<file path="src/rtl/instruction_fetch_stage_pkg.sv">
// Shared types and constants for the instruction fetch stage.
//   pc_t          : 32-bit byte address
//   fetch_state_t : fetch FSM state (FETCH, LAST, DONE)
//   align_word()  : clears the two byte-offset bits of an address
package instruction_fetch_stage_pkg;

  typedef logic [31:0] pc_t;

  localparam int          WORD_BYTES = 4;
  localparam logic [31:0] NOP_INSTR  = 32'h0000_0000;  // sll $0,$0,0

  typedef enum logic [1:0] {
    FETCH = 2'd0,
    LAST  = 2'd1,
    DONE  = 2'd2
  } fetch_state_t;

  function automatic pc_t align_word(input pc_t addr);
    return {addr[31:2], 2'b00};
  endfunction

endpackage

</file>
<file path="src/rtl/instruction_fetch_stage_if.sv">
// Bundle of every signal between the fetch stage and its neighbours
// (hazard unit, Execute redirect, instruction ROM, Decode).
//   master : the fetch stage itself
//   slave  : the surrounding pipeline / testbench
//
// Handshake: there is no ready signal. instr_D/pc_plus4_D carry a real
// instruction only while valid_D=1; Decode back-pressures with stall_D
// (IF/ID holds) and the PC with stall_F (PC holds). flush_D always wins
// over stall_D and turns the IF/ID slot into a bubble. A redirect
// (pc_src_E) is taken on the edge it is seen, regardless of stall_F.
interface instruction_fetch_stage_if;
  import instruction_fetch_stage_pkg::*;

  logic         stall_F;
  logic         stall_D;
  logic         flush_D;
  logic         pc_src_E;
  pc_t          pc_target_E;
  pc_t          imem_addr;
  logic [31:0]  imem_rd;
  logic [31:0]  instr_D;
  pc_t          pc_plus4_D;
  logic         valid_D;
  logic         misalign;
  logic         done;
  logic [31:0]  fetch_count;
  fetch_state_t state;  // debug view of the fetch FSM

  modport master (
    input  stall_F, stall_D, flush_D, pc_src_E, pc_target_E, imem_rd,
    output imem_addr, instr_D, pc_plus4_D, valid_D, misalign, done,
           fetch_count, state
  );

  modport slave (
    output stall_F, stall_D, flush_D, pc_src_E, pc_target_E, imem_rd,
    input  imem_addr, instr_D, pc_plus4_D, valid_D, misalign, done,
           fetch_count, state
  );

endinterface

</file>
<file path="src/rtl/instruction_fetch_stage_if_id_register.sv">
// IF/ID pipeline register.
//   flush       : force a bubble (beats stall)
//   stall       : hold all outputs
//   fetch_valid : the word presented is a real fetch; otherwise a bubble
//                 is loaded
//   instr_in / pc_plus4_in : word and PC+4 captured on a load
//   instr / pc_plus4 / valid : registered outputs to Decode
module instruction_fetch_stage_if_id_register
  import instruction_fetch_stage_pkg::*;
#(
  parameter logic [31:0] BUBBLE = NOP_INSTR
) (
  input  logic        clk,
  input  logic        reset,
  input  logic        flush,
  input  logic        stall,
  input  logic        fetch_valid,
  input  logic [31:0] instr_in,
  input  pc_t         pc_plus4_in,
  output logic [31:0] instr,
  output pc_t         pc_plus4,
  output logic        valid
);

  always_ff @(posedge clk or posedge reset) begin
    if (reset) begin
      instr    <= BUBBLE;
      pc_plus4 <= '0;
      valid    <= 1'b0;
    end else if (flush || (!stall && !fetch_valid)) begin
      instr    <= BUBBLE;
      pc_plus4 <= '0;
      valid    <= 1'b0;
    end else if (!stall) begin
      instr    <= instr_in;
      pc_plus4 <= pc_plus4_in;
      valid    <= 1'b1;
    end
  end

endmodule

</file>
<file path="src/rtl/instruction_fetch_stage.sv">
// Fetch stage: owns the PC, addresses the instruction ROM (zero latency)
// and captures the returned word into IF/ID.
//   clk, reset : rising-edge clock, asynchronous active-high reset
//   fif        : master side of instruction_fetch_stage_if
// The FSM walks FETCH -> LAST -> DONE once the last ROM word has been
// loaded; the PC never wraps back to 0. Only a redirect restarts fetching.
module instruction_fetch_stage
  import instruction_fetch_stage_pkg::*;
#(
  parameter pc_t         RESET_PC   = 32'h0000_0000,
  parameter int          IMEM_DEPTH = 128,
  parameter logic [31:0] NOP_INSTR  = instruction_fetch_stage_pkg::NOP_INSTR
) (
  input  logic                      clk,
  input  logic                      reset,
  instruction_fetch_stage_if.master fif
);

  localparam pc_t LAST_PC = pc_t'((IMEM_DEPTH - 1) * WORD_BYTES);
  localparam pc_t PC_STEP = pc_t'(WORD_BYTES);

  pc_t          pc_f;
  fetch_state_t state;
  logic         done_r;
  logic         misalign_r;
  logic [31:0]  fetch_count_r;
  pc_t          target_aligned;
  logic         counted_load;

  logic [31:0]  instr_q;
  pc_t          pc_plus4_q;
  logic         valid_q;

  assign target_aligned  = align_word(fif.pc_target_E);
  // A real instruction enters IF/ID only on an unflushed, unstalled edge
  // while still fetching.
  assign counted_load    = !fif.flush_D && !fif.stall_D && (state == FETCH);

  assign fif.imem_addr   = pc_f;
  assign fif.done        = done_r;
  assign fif.misalign    = misalign_r;
  assign fif.fetch_count = fetch_count_r;
  assign fif.state       = state;
  assign fif.instr_D     = instr_q;
  assign fif.pc_plus4_D  = pc_plus4_q;
  assign fif.valid_D     = valid_q;

  // PC and FSM. Redirect beats stall_F; a target past the ROM is taken
  // but goes straight to DONE since nothing there can be fetched.
  always_ff @(posedge clk or posedge reset) begin
    if (reset) begin
      pc_f       <= RESET_PC;
      state      <= FETCH;
      done_r     <= 1'b0;
      misalign_r <= 1'b0;
    end else begin
      misalign_r <= fif.pc_src_E && (fif.pc_target_E[1:0] != 2'b00);
      if (fif.pc_src_E) begin
        pc_f <= target_aligned;
        if (target_aligned > LAST_PC) begin
          state  <= DONE;
          done_r <= 1'b1;
        end else begin
          state  <= FETCH;
          done_r <= 1'b0;
        end
      end else if (!fif.stall_F) begin
        case (state)
          FETCH: begin
            if (pc_f == LAST_PC) state <= LAST;
            else                 pc_f  <= pc_f + PC_STEP;
          end
          LAST: begin
            state  <= DONE;
            done_r <= 1'b1;
          end
          DONE:    ;
          default: state <= FETCH;
        endcase
      end
    end
  end

  always_ff @(posedge clk or posedge reset) begin
    if (reset)             fetch_count_r <= '0;
    else if (counted_load) fetch_count_r <= fetch_count_r + 32'd1;
  end

  instruction_fetch_stage_if_id_register #(
    .BUBBLE (NOP_INSTR)
  ) u_if_id (
    .clk         (clk),
    .reset       (reset),
    .flush       (fif.flush_D),
    .stall       (fif.stall_D),
    .fetch_valid (state == FETCH),
    .instr_in    (fif.imem_rd),
    .pc_plus4_in (pc_f + PC_STEP),
    .instr       (instr_q),
    .pc_plus4    (pc_plus4_q),
    .valid       (valid_q)
  );

endmodule

</file>
<file path="src/flat_wrapper.sv">
// flat-port wrapper written by rule: the top's interface ports become plain ports
module instruction_fetch_stage_flat import instruction_fetch_stage_pkg::*;
#(
  parameter pc_t         RESET_PC   = 32'h0000_0000,
  parameter int          IMEM_DEPTH = 128,
  parameter logic [31:0] NOP_INSTR  = instruction_fetch_stage_pkg::NOP_INSTR
)
  (clk, reset, fif_stall_F, fif_stall_D, fif_flush_D, fif_pc_src_E, fif_pc_target_E, fif_imem_rd, fif_imem_addr, fif_instr_D, fif_pc_plus4_D, fif_valid_D, fif_misalign, fif_done, fif_fetch_count, fif_state);
  instruction_fetch_stage_if fif_i ();
  input  logic clk;
  input  logic reset;
  input wire logic [$bits(fif_i.stall_F)-1:0] fif_stall_F;
  input wire logic [$bits(fif_i.stall_D)-1:0] fif_stall_D;
  input wire logic [$bits(fif_i.flush_D)-1:0] fif_flush_D;
  input wire logic [$bits(fif_i.pc_src_E)-1:0] fif_pc_src_E;
  input wire logic [$bits(fif_i.pc_target_E)-1:0] fif_pc_target_E;
  input wire logic [$bits(fif_i.imem_rd)-1:0] fif_imem_rd;
  output wire logic [$bits(fif_i.imem_addr)-1:0] fif_imem_addr;
  output wire logic [$bits(fif_i.instr_D)-1:0] fif_instr_D;
  output wire logic [$bits(fif_i.pc_plus4_D)-1:0] fif_pc_plus4_D;
  output wire logic [$bits(fif_i.valid_D)-1:0] fif_valid_D;
  output wire logic [$bits(fif_i.misalign)-1:0] fif_misalign;
  output wire logic [$bits(fif_i.done)-1:0] fif_done;
  output wire logic [$bits(fif_i.fetch_count)-1:0] fif_fetch_count;
  output wire logic [$bits(fif_i.state)-1:0] fif_state;
  assign fif_i.stall_F = fif_stall_F;
  assign fif_i.stall_D = fif_stall_D;
  assign fif_i.flush_D = fif_flush_D;
  assign fif_i.pc_src_E = fif_pc_src_E;
  assign fif_i.pc_target_E = fif_pc_target_E;
  assign fif_i.imem_rd = fif_imem_rd;
  assign fif_imem_addr = fif_i.imem_addr;
  assign fif_instr_D = fif_i.instr_D;
  assign fif_pc_plus4_D = fif_i.pc_plus4_D;
  assign fif_valid_D = fif_i.valid_D;
  assign fif_misalign = fif_i.misalign;
  assign fif_done = fif_i.done;
  assign fif_fetch_count = fif_i.fetch_count;
  assign fif_state = fif_i.state;
  instruction_fetch_stage #(.RESET_PC(RESET_PC), .IMEM_DEPTH(IMEM_DEPTH), .NOP_INSTR(NOP_INSTR)) u_core (.clk(clk), .reset(reset), .fif(fif_i));
endmodule
</file>
<file path="config.mk">
export PLATFORM = asap7
export DESIGN_NAME = instruction_fetch_stage_flat
export DESIGN_NICKNAME = d
export VERILOG_FILES = /design/src/rtl/instruction_fetch_stage_pkg.sv /design/src/rtl/instruction_fetch_stage_if.sv /design/src/rtl/instruction_fetch_stage_if_id_register.sv /design/src/rtl/instruction_fetch_stage.sv /design/src/flat_wrapper.sv
export SDC_FILE = /design/constraint.sdc
export NUM_CORES = 1
export LEC_CHECK = 0
export BUFFER_PORTS_ARGS = -buffer_cell BUFx2_ASAP7_75t_R
export CORE_ASPECT_RATIO = 1.1
export CORE_MARGIN = 1
export CORE_UTILIZATION = 45
export CORNER = TC
export CTS_BUF_LIST = BUFx8_ASAP7_75t_R BUFx16f_ASAP7_75t_R
export DETAILED_ROUTE_END_ITERATION = 6
export GPL_TIMING_DRIVEN = 1
export PLACE_DENSITY_LB_ADDON = 0.3
export SYNTH_ARGS = -nofsm -noshare
export SYNTH_HDL_FRONTEND = slang
export SYNTH_SLANG_ARGS = --single-unit
</file>
<file path="constraint.sdc">
# times in ps, capacitances in fF
create_clock -name clk -period 460 [get_ports clk]
set_clock_uncertainty 20 [all_clocks]
set_input_delay 46 -clock clk [delete_from_list [all_inputs] [get_ports clk]]
set_output_delay 46 -clock clk [all_outputs]
set_load 1 [all_outputs]
</file>
## Word-level counts from Yosys, hierarchy flattened

Index checks and enable logic that the tools add are counted.

| word-level totals | value |
|---|---|
| bits in registers | 133 |
| input port bits | 70 |
| output and inout port bits | 133 |
| logic and storage cells | 53 |

| operators by class | value |
|---|---|
| add/sub/neg operators | 2 |
| $lt $le $gt $ge | 1 |
| equality and inequality tests | 8 |
| mux-type cells | 19 |
| reductions and logical operators | 15 |

Operator list:

| kind | count |
|---|---|
| $mux W32 | 8 |
| $add A32 B1 Y32 const B | 1 |
| $add A32 B3 Y32 const B | 1 |
| $eq A32 B9 Y1 const B | 1 |
| $gt A32 B9 Y1 const B | 1 |
| $mux W2 | 4 |
| $mux W1 | 6 |
| $pmux W2 S3 | 1 |
| $reduce_and A3 Y1 | 2 |
| $reduce_bool A2 Y1 | 3 |
| $logic_and A1 B1 Y1 | 4 |
| $ne A2 B1 Y1 const B | 2 |
| $ne A2 B2 Y1 const B | 2 |
| $logic_not A1 Y1 | 3 |
| $ne A3 B2 Y1 const B | 1 |
| $eq A2 B1 Y1 const B | 1 |
| $eq A2 B2 Y1 const B | 1 |
| $logic_not A2 Y1 | 1 |
| $reduce_and A2 Y1 | 1 |
| $logic_or A1 B1 Y1 | 1 |

## Logic depth before layout (Yosys ltp)

Gate-level depths: netlist (run 1).

| depth | value |
|---|---|
| depth after elaboration | 5 |
| mapped depth | 8 |
| depth with buffers taken out | 5 |

## Hierarchy

Synthesis (run 1) repeated with hierarchy kept, for this count alone.

| unflattened totals | value |
|---|---|
| cells, all modules | 790 |
| area total of the unflattened synthesis | 111.697 µm² |

Modules (own cells, without submodules):

| module | instances | cells each | area an instance (µm²) | sequential area each (µm²) |
|---|---|---|---|---|
| instruction_fetch_stage | 1 | 497 | 67.316 | 25.019 |
| instruction_fetch_stage_if_id_register | 1 | 293 | 44.382 | 24.640 |

## Worst setup path before layout (run 1)

No wires, ideal clock.

| timing path | value |
|---|---|
| kind | register -> register |
| from | reg u_core.pc_f[3] (netlist: u_core.fif.imem_addr[3]) |
| to | reg u_core.pc_f[20] (netlist: u_core.fif.imem_addr[20]) |
| setup time | 27.8 ps |
| data arrival time | 310.6 ps |
| setup slack | 101.6 ps |
| stages on the path, launching flop included | 8 |
| period minus slack after synthesis | 358.4 ps |
| cells stage by stage | DFFASRHQNx1 > OR4x1 > BUFx6f > OR4x1 > BUFx3 > OR5x1 > OA211x2 > AOI221x1 |

| between the ends | value |
|---|---|
| word-level cells in the longest chain between the ends | 5 |

Ends and longest elaborated chain:

| item | line | text |
|---|---|---|
| start, declared | instruction_fetch_stage.sv:22 | `pc_t pc_f;` |
| start signal, assigned | instruction_fetch_stage.sv:59 | `pc_f <= target_aligned;` |
| start signal, assigned | instruction_fetch_stage.sv:71 | `else pc_f <= pc_f + PC_STEP;` |
| $add A32 B3 Y32 | instruction_fetch_stage.sv:71 |  |
| $mux W32 | instruction_fetch_stage.sv:70 | `if (pc_f == LAST_PC) state <= LAST;` |
| $mux W32 | instruction_fetch_stage.sv:68 | `case (state)` |
| $mux W32 | instruction_fetch_stage.sv:67 | `end else if (!fif.stall_F) begin` |
| $mux W32 | instruction_fetch_stage.sv:58 | `if (fif.pc_src_E) begin` |

Parallel ways exist; a longest one is shown, timed or not. The select of a mux whose other input is x is not followed.
A chain may end at the register's enable or synchronous reset.

## Final worst setup path (run 1)

| timing path | value |
|---|---|
| from | reg u_core.pc_f[3] (netlist: u_core.fif.imem_addr[3]) |
| to | reg u_core.pc_f[23] (netlist: u_core.fif.imem_addr[23]) |

The elaborated chain is that of the path after synthesis.

==> impl_metrics.py, run 1 <==
metrics = {
    "layout": {
        "fin_nets": 1210,
        "seqCellArea_um2": 48.9,
        "n_antenna_cell": 0,
        "drive_gt1_frac": 0.407,
        "fillCellCount": 1175,
        "multi_input_area_um2": 43.5,
        "area_delta_synth_final_pct": 35.4,
        "final_cell_area_um2": 139,
    },
    "detailed_routing": {
        "wl_m3_mm": 1.41,
        "wl_mm": 2.73,
        "via_per_inst": 6.92,
        "dr_wl_m4_um": 309,
        "final_antenna_net_count": 0,
        "wl_m2_um": 879,
        "route.vias.total": 8778,
        "drtPass1Iterations": 4,
        "avgRoutedWirePerCell_um": 2.15,
        "drt_iter0_markers": 162,
        "drc": 0,
    },
    "timing": {
        "period_share": 0.864,
        "finalSetupViolations": 0,
        "final_hold_viol_count": 1,
        "rsz0062_at_grt": "no",
        "tightest_slew_ps": 253,
        "slew_viol_final": 0,
        "tns_ps": 0,
        "fmax_mhz": 2520,
        "slew_headroom": 0.209,
        "finalCriticalPeriod_ps": 397,
        "fin_hold_ws_ps": -0.900,
    },
    "setup_path": {
        "rr_endpoint": "u_core.fif.imem_addr[23]$_DFFE_PP0P_",
        "crit_end": "u_core.fif.imem_addr[23]$_DFFE_PP0P_",
        "path_max_fanout": 8,
        "critPathKind": "flip-flop to flip-flop",
        "r2r-start": "u_core.fif.imem_addr[3]$_DFFE_PP0P_",
        "rrSetupSlack_ps": 63,
        "r2r_cells": 6,
        "endpoint_kind": "flip-flop",
        "cp.required_ps": 491,
        "startpoint_type": "flip-flop",
        "cp-startpoint": "u_core.fif.imem_addr[3]$_DFFE_PP0P_",
        "arrival_ps": 429,
    },
    "power_and_ir_drop": {
        "p_sw_mw": 0.304,
        "clkPwrFrac": 0.467,
        "ir_drop_v": 0.00330,
        "p_int_mw": 0.628,
        "comb_power_share": 0.212,
        "powerDensity_nw_per_um2": 6690,
        "power_leakage_nw": 97.7,
        "seqPwrFrac": 0.321,
        "p_sw_frac": 0.326,
    },
    "clock_tree": {
        "htreeDepth": 4,
        "insertion_delay_ps": 79,
        "clk_pin_slew_worst_paths_ps": 14,
        "root_buffer": "BUFx8",
        "cts_resized": 0,
        "cts_tree": "built",
        "cts_sinks": 129,
        "numCtsBuffers": 17,
        "clk_path_buf_depth": 2,
    },
    "floorplanning": {
        "die_h_um": 17.9,
        "placementRows": 58,
        "ios": 203,
        "initial_core_util": 0.457,
        "fp.coreArea_um2": 225,
        "dieWidth_um": 16.4,
        "fp.dieArea_um2": 293,
    },
    "placed_design": {
        "gp_congestion": 0.566,
        "place_area_um2": 124,
        "post-dp-hpwl_mm": 1.90,
        "portBuffers": 198,
    },
    "global_route": {
        "track_usage": 0.111,
        "grt_pass1_wl_mm": 4.18,
        "grt_max_degree": 76,
        "grt_pass1_vias": 8017,
        "grt-ovfl-total": 0,
    },
    "yosys": {
        "synth-seq-cells": 129,
        "ys_seq_area_frac": 0.476,
        "yosys_warnings": 1,
        "synth_cell_types": 37,
        "synth_area_per_cell_um2": 0.144,
        "synth_cells": 714,
        "synth_area_um2": 103,
    },
    "hold_path": {
        "hold_class": "input pin to async pin",
    },
    "outcome": {
        "run_status": "finished with violations",
        "violations": "hold timing",
    },
    "job": {
        "cap_viol_max_count": 0,
    },
}
worst min-delay path by stage:
stage | slack [ps] | startpoint | endpoint | cells past startpoint
2_1_floorplan | 32 | fif_imem_rd[0] | u_core.u_if_id.instr[0]$_DFFE_PP0P_ | 1
3_3_place_gp | 37 | u_core.u_if_id.pc_plus4[23]$_DFFE_PP0P_ | u_core.u_if_id.pc_plus4[23]$_DFFE_PP0P_ | 1
3_5_place_dp | 37 | u_core.u_if_id.pc_plus4[23]$_DFFE_PP0P_ | u_core.u_if_id.pc_plus4[23]$_DFFE_PP0P_ | 1
4_1_cts | 0.01 | fif_imem_rd[24] | u_core.u_if_id.instr[24]$_DFFE_PP0P_ | 4
5_1_grt | 0.1 | fif_pc_target_E[27] | u_core.fif.imem_addr[27]$_DFFE_PP0P_ | 3
6_report | -0.9 | reset | u_core.u_if_id.instr[11]$_DFFE_PP0P_ | 4
cells in the mapped netlist (all sizes together):
cell / instances / area share
INV: 144 / 0.061
DFFASRHQN: 129 / 0.48
AO32: 61 / 0.069
BUF: 52 / 0.039
OR3: 44 / 0.038
XNOR2: 39 / 0.061
NAND2: 30 / 0.026
OR4: 30 / 0.030
OR5: 27 / 0.031
NOR2: 19 / 0.016
AO21: 17 / 0.014
OA211: 17 / 0.019
AND2: 16 / 0.014
OR2: 16 / 0.014
AND3: 11 / 0.0094
OAI21: 11 / 0.012
OA21: 9 / 0.0089
AND4: 7 / 0.0069
AOI22: 6 / 0.0085
AO31: 4 / 0.0091
AOI221: 4 / 0.0079
AOI21: 3 / 0.0034
NOR3: 3 / 0.0047
OA221: 3 / 0.0068
OA22: 3 / 0.0043
AND5: 2 / 0.0023
AO222: 1 / 0.0017
AO22: 1 / 0.0013
AOI211: 1 / 0.0017
NAND3: 1 / 0.0016
TIEHI: 1 / 0.00043
TIELO: 1 / 0.00043
XOR2: 1 / 0.0016
layout by cell type (no fill, tap or decap), types with 19 or more instances in the layout:
cell type    count
INVx1          142
OR3x1           43
DFFASRHQNx1    129
XNOR2x2         37
NAND2x1         30
BUFx2          312
AO32x1          61
OR5x1           27
TIEHIx1        129
OR4x1           30
NOR2x1          19
kinds of logic after synthesis:
logic type,share of synthesized area
AO/OA/AOI/OAI,0.169
buffers and inverters,0.100
XOR/XNOR,0.0627
other,0.000851
flip-flops,0.476
AND/OR/NAND/NOR,0.192
critical path, stage by stage, from the launching register on:
cell and delay [ps]:
DFFASRHQNx1 83, OR5x1 63, OR3x2 53, OR4x1 66, BUFx3 40, AND5x1 28, AOI211x1 15
stage by stage:
step                std cells  utilization  total power, mW  worst slack [ps]
detailed placement       1123        0.552            0.484              74.1
global route             1268        0.619            0.958              58.5
global placement         1123        0.552            0.483              80.8
floorplan                 845            -            0.425              46.7
finish                   1268        0.619            0.932              62.7
CTS                      1263        0.617            0.934              68.9
layer usage:
metal | global-route usage | part of all wire
M2 | 0.248 | 0.32
M3 | 0.231 | 0.52
M4 | 0.0282 | 0.11
M5 | 0.0376 | 0.047
M6 | 0 | 0
M7 | 0 | 0
registers in the layout, summed over array words and instances, names as in the netlist:
signal,cells
u_core.u_if_id.valid,1
u_core.fif.state,2
u_core.u_if_id.pc_plus4,30
u_core.fif.fetch_count,32
u_core.fif.imem_addr,30
u_core.fif.misalign,1
u_core.u_if_id.instr,32
u_core.fif.done,1
power by group through the flow:
stage	clock network [mW]	registers, mW	logic, mW
floorplan	0	0.296	0.129
global placement	0	0.302	0.180
detailed placement	0	0.303	0.181
CTS	0.438	0.299	0.197
global route	0.449	0.301	0.208
finish	0.436	0.299	0.198
repair_timing:
| item | 4_1_cts | 5_1_grt |
|---|---|---|
| hold buffers | 109 | 5 |
| setup buffers | 0 | 0 |
| hold endpoints to repair | 131 | 8 |
cell type report:
type,count,area share
Clock buffer,17,0.0381
Tap cell,116,0.0243
Multi-Input combinational cell,387,0.313
Inverter,144,0.0457
Sequential cell,129,0.351
Clock inverter,14,0.0110
Timing Repair Buffer,328,0.175
Tie cell,133,0.0418
Power figures use the tool's default switching activity.
==> run 2, diff against run 1 <==
- ABC_AREA: not set -> 1
- CORE_MARGIN: 1 -> 2.5
==> run 2 against run 1 <==
Net effect: the run still ends with hold timing unresolved; synthesized area up 9.9%; combinational power grew 14%; clock power shrank 1%; sequential share of layout area decreased by 2.8 points; critical path depth increased by 3; core utilization increased by 0.078 points; first-iteration DRC count rose by 25%; final area up 8.6%; setup slack improved by 35 ps; die area rose by 48%; power grew 2.1%; global-route usage is 2.6 points lower; critical path type unchanged; critical endpoint is now u_core.fif.imem_addr[29]$_DFFE_PP0P_; largest cell class is now multi-input combinational cells.
==> impl_metrics.py, run 2 <==
metrics = {
    "outcome": {
        "run_status": "finished with violations",
        "violations": "hold timing",
    },
    "floorplanning": {
        "initial_core_util": 0.463,
        "die_h_um": 21.6,
        "ios": 203,
        "fp.coreArea_um2": 244,
        "placementRows": 60,
        "fp.dieArea_um2": 435,
        "dieWidth_um": 20.1,
    },
    "global_route": {
        "track_usage": 0.0849,
        "grt_pass1_wl_mm": 4.67,
        "grt-ovfl-total": 0,
        "grt_max_degree": 76,
        "grt_pass1_vias": 8431,
    },
    "layout": {
        "drive_gt1_frac": 0.363,
        "layout_commonest_cell": "BUFx2",
        "n_antenna_cell": 0,
        "fin_nets": 1376,
        "stdcell_count": 1438,
        "final_cell_area_um2": 151,
        "final_cell_mix": "BUFx2, INVx1, NAND2x1, DFFASRHQNx1, TIEHIx1",
        "fillCellCount": 1280,
        "area_delta_synth_final_pct": 33.9,
    },
    "placed_design": {
        "place_area_um2": 135,
        "portBuffers": 198,
        "dp.cells": 1270,
        "pre_cts_ws_ps": 101,
        "gp_congestion": 0.571,
        "post-dp-hpwl_mm": 2.30,
    },
    "power_and_ir_drop": {
        "power_leakage_nw": 111,
        "powerDensity_nw_per_um2": 6290,
        "ir_drop_v": 0.00341,
        "finalPower_mw": 0.952,
    },
    "timing": {
        "slew_headroom": 0.357,
        "slew_viol_final": 0,
        "fin_hold_ws_ps": -0.553,
        "tns_ps": 0,
        "tightest_slew_ps": 206,
        "finalSetupViolations": 0,
        "finalCriticalPeriod_ps": 363,
        "fmax_mhz": 2760,
        "period_share": 0.788,
        "final_hold_viol_count": 3,
        "rsz0062_at_grt": "no",
        "worst_slack_ps": 97.3,
    },
    "clock_tree": {
        "cts_sinks": 129,
        "clk_pin_slew_worst_paths_ps": 12,
        "htreeDepth": 4,
        "root_buffer": "BUFx8",
        "clk_path_buf_depth": 2,
        "insertion_delay_ps": 78,
        "postCtsSetupRepairBufs": 0,
        "cts_resized": 0,
        "numCtsBuffers": 17,
        "cts_tree": "built",
    },
    "yosys": {
        "synth_cells": 847,
        "yosys_warnings": 1,
        "synth_top_cell_area_share": 0.433,
        "yosysMostFrequentCell": "INVx1",
        "ys_seq_area_frac": 0.433,
        "synthTopCellsByArea": "DFFASRHQNx1, NAND2x1, NOR2x1",
        "synth-seq-cells": 129,
        "ys.flop_type": "DFFASRHQNx1",
        "synth_area_per_cell_um2": 0.133,
        "synth_common_cells": "INVx1, NAND2x1, DFFASRHQNx1",
        "synth_area_um2": 113,
        "yosysTopAreaCell": "DFFASRHQNx1",
        "synth_cell_types": 27,
        "async_flop_share": 1.00,
    },
    "detailed_routing": {
        "via_per_inst": 6.21,
        "route.vias.total": 8936,
        "final_antenna_net_count": 0,
        "drt_iter0_markers": 203,
        "avgRoutedWirePerCell_um": 2.16,
        "drc": 0,
        "dr_wl_m4_um": 408,
        "wl_m3_mm": 1.49,
        "wl_m2_mm": 1.06,
        "drtPass1Iterations": 4,
        "wl_mm": 3.10,
    },
    "setup_path": {
        "worst_path_most_repeated_cell": "NOR2x2",
        "startpoint_type": "flip-flop",
        "critPathKind": "flip-flop to flip-flop",
        "max_stage_delay_ps": 79,
        "endpoint_kind": "flip-flop",
        "cp_cell_sequence": "NOR2x2 -> NAND2x2 -> NOR2x2 -> NAND2x1 -> OAI21x1 -> NOR2x2 -> BUFx6f -> OAI21x1 -> NAND2x1",
        "arrival_ps": 399,
        "cp.buffers_inverters": 1,
        "worst-path-stages": 9,
        "r2r_cells": 9,
        "rrSetupSlack_ps": 97,
        "path_max_fanout": 16,
        "crit_path_top_delay_cell": "DFFASRHQNx1",
        "cp.required_ps": 497,
        "cp_top_family": "simple AND/OR/NAND/NOR gates",
    },
    "job": {
        "cap_viol_max_count": 0,
    },
    "hold_path": {
        "hold_class": "input pin to async pin",
    },
}
run 2: path summary, 6_finish.rpt:
path	startpoint	endpoint
hold / removal	reset	u_core.u_if_id.instr[24]$_DFFE_PP0P_
max in group asynchronous	reset	u_core.u_if_id.pc_plus4[8]$_DFFE_PP0P_
setup / recovery	u_core.fif.imem_addr[2]$_DFFE_PP0P_	u_core.fif.imem_addr[29]$_DFFE_PP0P_
setup reg to reg	u_core.fif.imem_addr[2]$_DFFE_PP0P_	u_core.fif.imem_addr[29]$_DFFE_PP0P_
min in group clk	fif_pc_target_E[25]	u_core.fif.imem_addr[25]$_DFFE_PP0P_
hold reg to reg	u_core.fif.fetch_count[19]$_DFFE_PP0P_	u_core.fif.fetch_count[19]$_DFFE_PP0P_
run 2: what timing repair did:
item | CTS | global route
hold buffers | 136 | 1
hold endpoints to repair | 138 | 1
endpoints found under the setup margin | 0 | 0
run 2: cell families after synthesis:
| kind of cell | after synthesis | synth area share |
|---|---|---|
| other cells | 2 | 0.000774 |
| xor+xnor | 42 | 0.0596 |
| buf+inv | 197 | 0.0901 |
| simple gates | 349 | 0.287 |
| flops | 129 | 0.433 |
| compound gates | 128 | 0.130 |
run 2: area by class of cell:
cell class / count / area, µm² / area share
Multi-Input combinational cell: 519 / 53.8 / 0.356
Sequential cell: 129 / 48.9 / 0.323
Timing Repair Buffer: 346 / 25.6 / 0.169
Inverter: 160 / 7.09 / 0.0469
Tie cell: 133 / 5.82 / 0.0385
Clock buffer: 18 / 5.48 / 0.0362
Tap cell: 120 / 3.50 / 0.0231
Clock inverter: 13 / 1.09 / 0.00723
run 2: per-layer routing:
metal  track usage  vias up  part of all wire
M2           0.171     4809              0.34
M5          0.0262        0             0.046
M1               -     3431                 -
M3           0.170      569              0.48
M4          0.0491      127              0.13
M6               0        0                 0
M7               0        -                 0
run 2: report_power, final:
part	total (mW)	switching [mW]	leakage, nW	internal [mW]
Sequential	0.296	0.0310	20.5	0.265
Combinational	0.225	0.125	80.6	0.0992
Clock	0.431	0.167	9.92	0.264
run 2: tightest hold or removal path, cell delays in order:
cell,delay [ps]
BUFx2,15
BUFx2,20
INVx4,53
run 2: metrics by stage:
step,hold WS (ps),utilization
3_3_place_gp,44.5,0.552
4_1_cts,0.0615,0.619
3_5_place_dp,45.1,0.552
6_report,-0.553,0.620
5_1_grt,0.0615,0.620
2_1_floorplan,32.3,-
==> run 3, diff against run 2 <==
- clock period: 460 -> 345 ps (I/O delays scaled with it)
==> run 3 against run 2 <==
Net effect: the flow now finishes without violations; global-route usage is 0.20 points higher; wire length is 1.7% higher; fmax is 9.0% higher; via count is 3.0% higher; non-clock buffer count is 47 higher; flip-flop and latch count stayed put; largest cell class unchanged; highest routed layer unchanged.
==> impl_metrics.py, run 3 (synthesized netlist as in run 2, its figures left out) <==
metrics = {
    "timing": {
        "finalCriticalPeriod_ps": 333,
        "slew_headroom": 0.556,
        "fmax_mhz": 3000,
        "period_share": 0.965,
        "worst_slack_ps": 12.2,
        "slew_viol_final": 0,
        "final_hold_viol_count": 0,
        "finalSetupViolations": 0,
        "tightest_slew_ps": 142,
    },
    "setup_path": {
        "crit_path_top_delay_cell": "DFFASRHQNx1",
        "endpoint_kind": "flip-flop",
        "cp.required_ps": 380,
        "cp_cell_sequence": "NOR2x2 -> NAND2x2 -> NOR2x2 -> INVx1 -> NOR2x1 -> NAND2x1 -> AOI21x1 -> BUFx3 -> AOI21x1 -> NAND2x1",
        "r2r_cells": 10,
        "max_stage_delay_ps": 74,
        "rrSetupSlack_ps": 12,
        "r2r-start": "u_core.fif.imem_addr[3]$_DFFE_PP0P_",
        "arrival_ps": 367,
        "critPathKind": "flip-flop to flip-flop",
        "rr_endpoint": "u_core.fif.imem_addr[21]$_DFFE_PP0P_",
        "path_max_fanout": 15,
        "startpoint_type": "flip-flop",
    },
    "clock_tree": {
        "postCtsSetupRepairBufs": 0,
        "root_buffer": "BUFx8",
        "numCtsBuffers": 17,
        "cts_sinks": 129,
        "clk_path_buf_depth": 2,
        "clk_pin_slew_worst_paths_ps": 12,
        "insertion_delay_ps": 78,
        "htreeDepth": 4,
        "cts_tree": "built",
    },
    "power_and_ir_drop": {
        "p_sw_frac": 0.338,
        "comb_power_share": 0.245,
        "powerDensity_nw_per_um2": 8270,
        "ir_drop_v": 0.00422,
        "seqPwrFrac": 0.307,
        "p_int_mw": 0.847,
        "p_sw_mw": 0.433,
        "power_leakage_nw": 116,
        "clkPwrFrac": 0.448,
    },
    "job": {
        "cap_viol_max_count": 0,
    },
    "placed_design": {
        "post-dp-hpwl_mm": 2.37,
        "portBuffers": 198,
        "gp_congestion": 0.560,
        "pre_cts_ws_ps": 19.3,
        "place_area_um2": 136,
    },
    "floorplanning": {
        "die_h_um": 21.6,
        "initial_core_util": 0.463,
        "placementRows": 60,
        "fp.coreArea_um2": 244,
        "ios": 203,
        "dieWidth_um": 20.1,
        "fp.dieArea_um2": 435,
    },
    "detailed_routing": {
        "via_per_inst": 6.19,
        "drt_iter0_markers": 272,
        "drc": 0,
        "route.vias.total": 9201,
        "final_antenna_net_count": 0,
        "drtPass1Iterations": 4,
        "wl_mm": 3.15,
        "avgRoutedWirePerCell_um": 2.12,
    },
    "layout": {
        "seqCellArea_um2": 48.9,
        "fillCellCount": 1299,
        "layout_commonest_cell": "BUFx2",
        "drive_gt1_frac": 0.385,
        "area_delta_synth_final_pct": 37.1,
        "multi_input_area_um2": 53.8,
        "final_cell_area_um2": 155,
        "n_antenna_cell": 0,
        "fin_nets": 1423,
        "final_cell_mix": "BUFx2, INVx1, NAND2x1, DFFASRHQNx1, TIEHIx1",
    },
    "global_route": {
        "grt-ovfl-total": 0,
        "grt_max_degree": 51,
        "track_usage": 0.0870,
        "grt_pass1_vias": 8791,
        "grt_pass1_wl_mm": 4.80,
    },
    "hold_path": {
        "hold_start": "fif_pc_target_E[5]",
        "hold_end": "u_core.fif.imem_addr[5]$_DFFE_PP0P_",
        "hold_class": "input pin to flip-flop",
        "holdPathStages": 6,
    },
    "outcome": {
        "run_status": "finished clean",
    },
}
run 3: layout make-up:
cell class              instances  share of cell area
clock buffers                  18              0.0354
well taps                     120              0.0226
inverters                     160              0.0457
flip-flops and latches        129               0.316
tie cells                     133              0.0376
clock inverters                14             0.00725
multi-input cells             519               0.347
repair buffers                393               0.188
run 3: power by group through the flow:
| stage | clock network (mW) | logic (mW) | registers (mW) |
|---|---|---|---|
| after floorplan | 0 | 0.200 | 0.393 |
| after global placement | 0 | 0.280 | 0.398 |
| after detailed placement | 0 | 0.282 | 0.399 |
| after CTS | 0.579 | 0.316 | 0.393 |
| after global routing | 0.594 | 0.333 | 0.395 |
| final | 0.574 | 0.314 | 0.393 |
run 3: critical path, delay by kind of cell (launching register included):
family / cells / cell delay [ps]
AO/OA/AOI/OAI: 2 / 36
buffers and inverters: 2 / 61
flip-flops: 1 / 74
AND/OR/NAND/NOR: 6 / 113
run 3: per-layer routing:
layer	wire, µm	vias to the layer above	part of all wire	global-route usage
M1	-	3526	-	-
M2	1080	4925	0.34	0.176
M3	1490	627	0.47	0.173
M4	430	123	0.14	0.0481
M5	151	0	0.048	0.0281
M6	0	0	0	0
M7	0	-	0	0
run 3: per-stage QoR:
stage               total power, mW   util  TNS [ps]  hold slack [ps]  std cells
finish                         1.28  0.635         0             5.09       1486
CTS                            1.29  0.634         0             2.79       1486
global route                   1.32  0.635     -3.95             1.74       1486
detailed placement            0.681  0.556         0             37.6       1281
floorplan                     0.593      -         0             20.8        978
global placement              0.678  0.556         0             37.3       1281
run 3: timing repair:
item / in CTS / in global routing
hold endpoints to repair: 117 / 0
hold buffers: 173 / 0
gates resized for setup: 0 / 1
setup endpoints to repair: 0 / 6
run 3: worst max-delay path by stage:
stage / to / slack [ps] / from / cells past startpoint
2_1_floorplan: u_core.fif.imem_addr[21]$_DFFE_PP0P_ / 28 / u_core.fif.imem_addr[2]$_DFFE_PP0P_ / 9
3_3_place_gp: u_core.u_if_id.pc_plus4[20]$_DFFE_PP0P_ / 23 / u_core.fif.imem_addr[12]$_DFFE_PP0P_ / 8
3_5_place_dp: u_core.fif.imem_addr[15]$_DFFE_PP0P_ / 19 / u_core.fif.imem_addr[3]$_DFFE_PP0P_ / 10
4_1_cts: u_core.fif.imem_addr[15]$_DFFE_PP0P_ / 14 / u_core.fif.imem_addr[3]$_DFFE_PP0P_ / 10
5_1_grt: u_core.fif.imem_addr[21]$_DFFE_PP0P_ / -2 / u_core.fif.imem_addr[3]$_DFFE_PP0P_ / 10
6_report: u_core.fif.imem_addr[21]$_DFFE_PP0P_ / 12 / u_core.fif.imem_addr[3]$_DFFE_PP0P_ / 10
